--- config.mk ---
export PLATFORM = ihp-sg13g2
export DESIGN_NAME = div_rr_scheduler
export DESIGN_NICKNAME = d
export VERILOG_FILES = /design/src/rtl/div_rr_scheduler.sv
export SDC_FILE = /design/constraint.sdc
export NUM_CORES = 1
export LEC_CHECK = 0
export ABC_AREA = 1
export BUFFER_PORTS_ARGS = -buffer_cell sg13g2_buf_2
export CORE_MARGIN = 22
export CORE_UTILIZATION = 54
export DETAILED_ROUTE_END_ITERATION = 8
export GPL_ROUTABILITY_DRIVEN = 0
export PLACE_DENSITY = 0.83
export REMOVE_ABC_BUFFERS = 1
export SETUP_SLACK_MARGIN = 0.05
export SLEW_MARGIN = 25
export SYNTH_ARGS = -nofsm -noshare
export SYNTH_HDL_FRONTEND = slang
export SYNTH_SLANG_ARGS = --single-unit
--- constraint.sdc ---
create_clock -name clk -period 2.15 [get_ports clk]
set_input_delay 0.43 -clock clk [delete_from_list [all_inputs] [get_ports clk]]
set_output_delay 0.43 -clock clk [all_outputs]
set_load 0.005 [all_outputs]
--- src/rtl/div_rr_scheduler.sv ---
// div_rr_scheduler: shares one multi-cycle divider core
// between NUM_REQ requesters with round-robin arbitration.
module div_rr_scheduler #(
    parameter int W       = 4,
    parameter int NUM_REQ = 4,
    parameter int TIMEOUT = 15,
    parameter int TW      = 4
) (
    input  logic                 clk,
    input  logic                 rst_n,
    input  logic [NUM_REQ-1:0]   req_valid,
    output logic [NUM_REQ-1:0]   req_ready,
    input  logic [NUM_REQ*W-1:0] req_dividend,
    input  logic [NUM_REQ*W-1:0] req_divisor,
    output logic [NUM_REQ-1:0]   rsp_valid,
    input  logic [NUM_REQ-1:0]   rsp_ready,
    output logic [W-1:0]         rsp_quotient,
    output logic [W-1:0]         rsp_remainder,
    output logic                 rsp_dbz,
    output logic                 rsp_err,
    output logic                 core_start,
    output logic [W-1:0]         core_dividend,
    output logic [W-1:0]         core_divisor,
    input  logic                 core_done,
    input  logic [W-1:0]         core_quotient,
    input  logic [W-1:0]         core_remainder,
    output logic                 busy
);

    localparam int IW = $clog2(NUM_REQ);

    localparam logic [1:0] S_IDLE  = 2'd0;
    localparam logic [1:0] S_ISSUE = 2'd1;
    localparam logic [1:0] S_WAIT  = 2'd2;
    localparam logic [1:0] S_RESP  = 2'd3;

    localparam logic [NUM_REQ-1:0] ONE = {{(NUM_REQ-1){1'b0}}, 1'b1};
    localparam logic [TW-1:0] TO_MAX = TW'(TIMEOUT);
    localparam logic [IW-1:0] LAST = IW'(NUM_REQ - 1);

    logic [1:0]    state;
    logic [IW-1:0] ptr;
    logic [IW-1:0] grant;
    logic [TW-1:0] tcnt;
    logic [TW-1:0] tcnt_inc;
    logic [IW-1:0] ptr_nxt;

    logic          found;
    logic [IW-1:0] pick;
    logic [IW-1:0] idx;
    logic [W-1:0]  sel_a;
    logic [W-1:0]  sel_b;

    assign sel_a    = req_dividend[int'(pick)*W +: W];
    assign sel_b    = req_divisor[int'(pick)*W +: W];
    assign tcnt_inc = tcnt + 1'b1;
    assign ptr_nxt  = (grant == LAST) ? '0 : grant + 1'b1;

    // First valid requester at or after ptr, wrapping around
    always_comb begin
        found = 1'b0;
        pick  = '0;
        idx   = '0;
        for (int k = 0; k < NUM_REQ; k++) begin
            idx = IW'((int'(ptr) + k) % NUM_REQ);
            if (!found && req_valid[idx]) begin
                found = 1'b1;
                pick  = idx;
            end
        end
    end

    // Accept strobe only while idle, held off during reset
    always_comb begin
        req_ready = '0;
        if (rst_n && state == S_IDLE && found) begin
            req_ready[pick] = 1'b1;
        end
    end

    // Sequencer: accept, issue, wait for core or timeout, respond
    always_ff @(posedge clk) begin
        if (!rst_n) begin
            state         <= S_IDLE;
            ptr           <= '0;
            grant         <= '0;
            tcnt          <= '0;
            core_start    <= 1'b0;
            core_dividend <= '0;
            core_divisor  <= '0;
            rsp_valid     <= '0;
            rsp_quotient  <= '0;
            rsp_remainder <= '0;
            rsp_dbz       <= 1'b0;
            rsp_err       <= 1'b0;
            busy          <= 1'b0;
        end else begin
            core_start <= 1'b0;
            unique case (state)
                S_IDLE: begin
                    if (found) begin
                        grant         <= pick;
                        core_dividend <= sel_a;
                        core_divisor  <= sel_b;
                        busy          <= 1'b1;
                        if (sel_b == '0) begin
                            state         <= S_RESP;
                            rsp_valid     <= ONE << pick;
                            rsp_quotient  <= '1;
                            rsp_remainder <= sel_a;
                            rsp_dbz       <= 1'b1;
                            rsp_err       <= 1'b0;
                        end else begin
                            state      <= S_ISSUE;
                            core_start <= 1'b1;
                        end
                    end
                end
                S_ISSUE: begin
                    tcnt  <= '0;
                    state <= S_WAIT;
                end
                S_WAIT: begin
                    if (core_done) begin
                        state         <= S_RESP;
                        rsp_valid     <= ONE << grant;
                        rsp_quotient  <= core_quotient;
                        rsp_remainder <= core_remainder;
                        rsp_dbz       <= 1'b0;
                        rsp_err       <= 1'b0;
                    end else if (tcnt_inc == TO_MAX) begin
                        state         <= S_RESP;
                        rsp_valid     <= ONE << grant;
                        rsp_quotient  <= '0;
                        rsp_remainder <= '0;
                        rsp_dbz       <= 1'b0;
                        rsp_err       <= 1'b1;
                    end else begin
                        tcnt <= tcnt_inc;
                    end
                end
                S_RESP: begin
                    if (rsp_ready[grant]) begin
                        state     <= S_IDLE;
                        rsp_valid <= '0;
                        ptr       <= ptr_nxt;
                        busy      <= 1'b0;
                    end
                end
                default: begin
                    state <= S_IDLE;
                end
            endcase
        end
    end

endmodule
==> results.yml, run 1 <==
status:
  run_status: "complete, no violations"
routing:
  finalWirelength_um: 9410
  antenna_left: 0
  first_pass_iters: 4
  dr_total_vias: 2510
  routedWlPerCell_um: 19.2
  drcViolationCount: 0
  drt_iter0_drc: 116
  vias_per_cell: 5.12
layout:
  antenna_cells: 0
  drive_above_1_share: 0.263
  fin_area_um2: 5490
  mostFrequentLayoutCells: "80 x buf_2, 66 x nand2_1, 57 x inv_1"
  final_common_cell: "buf_2"
  fin_util: 0.707
  area.growth.synth_to_final_pct: 26.6
  final_cell_count_no_fill: 490
  nets: 537
  fillCellCount: 399
clock_network:
  cts_made_buffers: 9
  cts_root_buf: "buf_4"
  cts_tree: "built"
  cts-root-to-sink-buffers: 2
  worst_skew_pair.late_latency_ps: 220
  cts_num_sinks: 34
  htree_levels: 3
  clkSlewWorstSetupHoldPaths_ps: 40
timing:
  maxClockFrequency_ghz: 0.506
  hold-worst-slack_ps: 273
  tightest_slew_ps: 244
  slew_headroom: 0.903
  final_hold_violating_endpoints: 0
  finalSetupViolations: 0
  grt_setup_unrepaired: "false"
  drv_fanout: 0
  finalCriticalPeriod_ps: 1980
  setup_total_negative_slack_ps: 0
  finalMaxSlewViolations: 0
  finalWorstSetupSlack_ps: 173
  clock-skew-final_ps: 5.96
  min_period_over_period: 0.920
floorplanning:
  core-area_um2: 7760
  die_w_um: 134
  nWellTaps: 0
  pin_count: 79
  chipHeight_um: 134
  placementRows: 23
  fp.dieArea_um2: 17800
  initial_utilization: 0.558
power:
  ir_worst_vdd_uv: 6100
  power_density_nw_per_um2: 470
  power_leakage_nw: 172
  overall_power_of_the_completed_layout_mw: 2.58
global_route:
  busiest_layer: "Metal2"
  track_usage: 0.0738
  vias_in_the_first_global_route: 2502
  globalRoutemetal4Util: 0.000799
  global_route.overflow_total: 0
  grt_max_degree: 9
  metal2_usage: 0.180
  antenna_found_initial: 0
  grt_pass1_wl_um: 14800
  globalRoutemetal3Util: 0.122
worst_setup_path:
  required_ps: 1720
  worstSetupStartpointType: "flop"
  cp_data_arrival_time_ps: 1550
  worstSetupPathType: "flop to output pin"
  critical_path.endpoint_type: "output pin"
  path_max_fanout: 7
place:
  place.detailed.instances: 466
  dpl_worst_slack_ps: 56.2
  numPortBuffers: 78
  placement.cell_area_um2: 5210
  place.detailed.hpwl_um: 7730
synth:
  ys_ff_latch: 34
  seq_area_frac_synth: 0.384
  postSynthAreaPerCell_um2: 12.3
  synth_cell_type_count: 28
  synth.cell_area_um2: 4330
  postSynthCellCount: 352
  yosys_warnings: 1
hold_path:
  hold_path_class: "flop to flop"
run:
  timing.max_cap.violations: 0
-- path summary, 6_finish.rpt --
check / from / to / slack (ps) / cells past startpoint
max: ptr[0] / req_ready[1] / 170 / 13
min: tcnt[3] / tcnt[3] / 270 / 1
max reg2reg: ptr[0] / rsp_remainder[2] / 170 / 19
min reg2reg: tcnt[3] / tcnt[3] / 270 / 1
-- cells in the mapped netlist --
master	instances	area share
buf_4	3	0.010
o21ai_1	31	0.065
dfrbpq_1	34	0.38
and2_1	2	0.0042
and3_1	1	0.0029
inv_2	1	0.0017
nor3_1	10	0.021
tiehi	1	0.0017
nand2_2	11	0.028
buf_1	6	0.010
nor4_1	1	0.0025
nor2_1	38	0.064
buf_8	2	0.011
nand2b_1	3	0.0063
nor2b_1	14	0.029
a21o_1	2	0.0059
a22oi_1	1	0.0025
nand2_1	67	0.11
xor2_1	1	0.0034
buf_16	1	0.010
inv_1	51	0.064
nand3_1	22	0.046
inv_4	1	0.0025
nor2_2	16	0.040
nand4_1	1	0.0025
xnor2_1	2	0.0067
a21oi_1	27	0.057
nor2b_2	2	0.0059
-- layer usage --
| layer | vias to the layer above | wire, um |
|---|---|---|
| Metal1 | 1360 | - |
| Metal2 | 1087 | 4990 |
| Metal3 | 61 | 4190 |
| Metal4 | 2 | 222 |
| Metal5 | - | 8 |
-- state kept, by name, indices dropped and copies added (netlist names) --
name	cells
rsp_err	1
state	2
busy	1
ptr	2
core_dividend	4
core_start	1
rsp_remainder	4
rsp_dbz	1
rsp_valid	4
grant	2
tcnt	4
core_divisor	4
rsp_quotient	4
-- critical path, cell delays in order (launching register included) --
cell      delay, ps
dfrbpq_2        230
buf_4           130
nor2_1           40
nor2_1          120
nor2_1           80
nor2_2           90
nand2_1          70
nand3_1          60
nand2_2         110
buf_4           120
nor2_2           80
inv_1            50
nor2_1           60
buf_2            90
-- logic make-up (layout without fill, tap and decap cells) --
kind of cell	count (synthesis)	after routing	synth area share
AND/OR/NAND/NOR	188	188	0.364
other	1	34	0.00168
XOR/XNOR	3	3	0.0101
AO/OA/AOI/OAI	61	61	0.130
buffers and inverters	65	170	0.110
flip-flops	34	34	0.384
-- timing repair --
item,in CTS,in global routing
hold endpoints to repair,0,0
hold buffers,0,0
setup buffers,0,9
pin swaps,0,4
resized for setup,2,9
endpoints found under the setup margin,1,17
-- where the power goes --
part	switching [mW]	internal, mW
clock	0.161	0.162
sequential	0.0872	1.14
combinational	0.595	0.431
total	0.843	1.73
-- area by class of cell --
type | instances | area [um^2] | area share
timing repair buffer | 102 | 914 | 0.167
inverter | 53 | 296 | 0.0539
multi-input combinational | 252 | 2200 | 0.401
clock buffer | 9 | 131 | 0.0238
clock inverter | 6 | 32.7 | 0.00595
tie | 34 | 247 | 0.0450
sequential | 34 | 1670 | 0.304
No activity file was read; power rests on OpenSTA's default activity.
==> inputs of run 2 (changes only) <==
==> constraint.sdc (replaced) <==
create_clock -name clk -period 1.9 [get_ports clk]
set_input_delay 0.38 -clock clk [delete_from_list [all_inputs] [get_ports clk]]
set_output_delay 0.38 -clock clk [all_outputs]
set_load 0.005 [all_outputs]
==> run 2 against run 1 <==
Register-to-register slack got worse by 160 ps; combinational power rose by 37%; sequential power rose by 13%; final cell count rose by 4.3%; core utilization rose by 5.4 points; largest cell class unchanged; via count rose by 4.0%; design area rose by 7.7%; sequential share of layout area fell by 2.1 points; critical path depth rose by 4; wire length rose by 11%; worst hold slack improved by 1.0 ps.
==> results.yml, run 2 (synthesis gave the netlist of run 1 again) <==
worst_setup_path:
  cp_data_arrival_time_ps: 1980
  critical_path.most_common_cell: "nand2_2"
  worstSetupPathType: "flop to flop"
  path_max_fanout: 7
  path_cells: "buf_8 -> nand2_1 -> nand2_2 -> nor2_2 -> o21ai_1 -> nand3_1 -> buf_2 -> nand2_2 -> nor2b_1 -> nor2_2 -> nand2_2 -> nor2_2 -> nand2_2 -> nand2_2 -> nand2_2 -> buf_8 -> a21oi_2"
  cpMaxStageDelayCell: "dfrbpq_2"
  worst_path_largest_cell_delay_ps: 240
  worstSetupStartpointType: "flop"
  required_ps: 2000
  critical_path.endpoint_type: "flop"
clock_network:
  cts_tree: "built"
  htree_levels: 3
  worst_skew_pair.late_latency_ps: 220
  cts_made_buffers: 9
  cts-root-to-sink-buffers: 2
  cts_num_sinks: 34
  clkSlewWorstSetupHoldPaths_ps: 40
  cts_root_buf: "buf_4"
  holdBufCountCts: 0
timing:
  maxClockFrequency_ghz: 0.531
  final_hold_violating_endpoints: 0
  setup_total_negative_slack_ps: 0
  finalCriticalPeriod_ps: 1880
  finalSetupViolations: 0
  drv_fanout: 0
  finalMaxSlewViolations: 0
  grt_setup_unrepaired: "true"
  tightest_slew_ps: 255
  slew_headroom: 0.898
  min_period_over_period: 0.991
  clock-skew-final_ps: 6.74
layout:
  antenna_cells: 0
  fillCellCount: 372
  final_common_cell: "buf_2"
  drive_above_1_share: 0.350
  nets: 558
  final_cell_count_no_fill: 511
  mostFrequentLayoutCells: "84 x buf_2, 55 x nand2_1, 55 x inv_1"
  area.growth.synth_to_final_pct: 36.4
routing:
  drt_iter0_drc: 138
  top_signal_layer_used: "Metal4"
  wirelength_metal2_um: 5720
  antenna_left: 0
  metal4_length_um: 407
  finalWirelength_um: 10400
  dr_total_vias: 2610
  drcViolationCount: 0
  routedWlPerCell_um: 20.4
  metal3RoutedLength_um: 4300
  first_pass_iters: 4
  vias_per_cell: 5.11
hold_path:
  hold_path_class: "flop to flop"
floorplanning:
  chipHeight_um: 134
  placementRows: 23
  die_w_um: 134
  core-area_um2: 7760
  nWellTaps: 0
  initial_utilization: 0.558
  fp.dieArea_um2: 17800
  pin_count: 79
global_route:
  antenna_found_initial: 0
  grt_max_degree: 9
  track_usage: 0.0782
  grt_pass1_wl_um: 15600
  vias_in_the_first_global_route: 2551
  global_route.overflow_total: 0
power:
  power_leakage_nw: 155
  ir_worst_vdd_uv: 6820
  power_density_nw_per_um2: 534
place:
  place.detailed.instances: 477
  numPortBuffers: 78
  place.detailed.hpwl_um: 8110
run:
  timing.max_cap.violations: 0
status:
  run_status: "complete, no violations"
-- run 2: routing by layer --
layer   global-route usage  vias up
Metal5                   0        -
Metal4             0.00160        0
Metal3               0.121       69
Metal2               0.200     1132
Metal1                   -     1409
-- run 2: stage by stage --
stage	power [mW]	setup slack, ps	util	area (um^2)	hold slack (ps)
floorplan	2.08	92.6	-	4390	251
global placement	2.54	-20.4	0.687	5330	263
detailed placement	2.58	-103	0.687	5330	267
CTS	2.98	53.1	0.720	5590	278
global route	3.36	-152	0.761	5910	296
finish	3.16	17.7	0.761	5910	274
-- run 2: path summary, 6_finish.rpt --
path | start | to | slack (ps) | cells past startpoint
worst max-delay path | ptr[0] | rsp_dbz | 20 | 17
worst min-delay path | tcnt[3] | tcnt[3] | 270 | 1
worst max register to register | ptr[0] | rsp_dbz | 20 | 17
worst min register to register | tcnt[3] | tcnt[3] | 270 | 1
-- run 2: power by group --
part	internal [mW]	switching [mW]	total, mW
clock network	0.183	0.176	0.359
registers	1.29	0.0993	1.39
logic	0.621	0.785	1.41
-- run 2: worst max-delay path, delay by kind of cell (launching register included) --
family / cells / cell delay, ps
buffers and inverters: 3 / 360
AND/OR/NAND/NOR: 12 / 970
AO/OA/AOI/OAI: 2 / 190
flip-flops: 1 / 240
-- run 2: timing repair --
item | CTS | global route
resized for setup | 4 | 55
endpoints found under the hold margin | 0 | 0
endpoints found under the setup margin | 17 | 19
setup buffers | 10 | 10
pin swaps | 2 | 16
gates cloned | 0 | 0
-- run 2: cell type report --
class	instances	area, um^2	area share
multi-input combinational	252	2380	0.402
sequential	34	1670	0.282
timing repair buffer	123	1150	0.195
inverter	53	303	0.0513
tie	34	247	0.0418
clock buffer	9	131	0.0221
clock inverter	6	32.7	0.00553
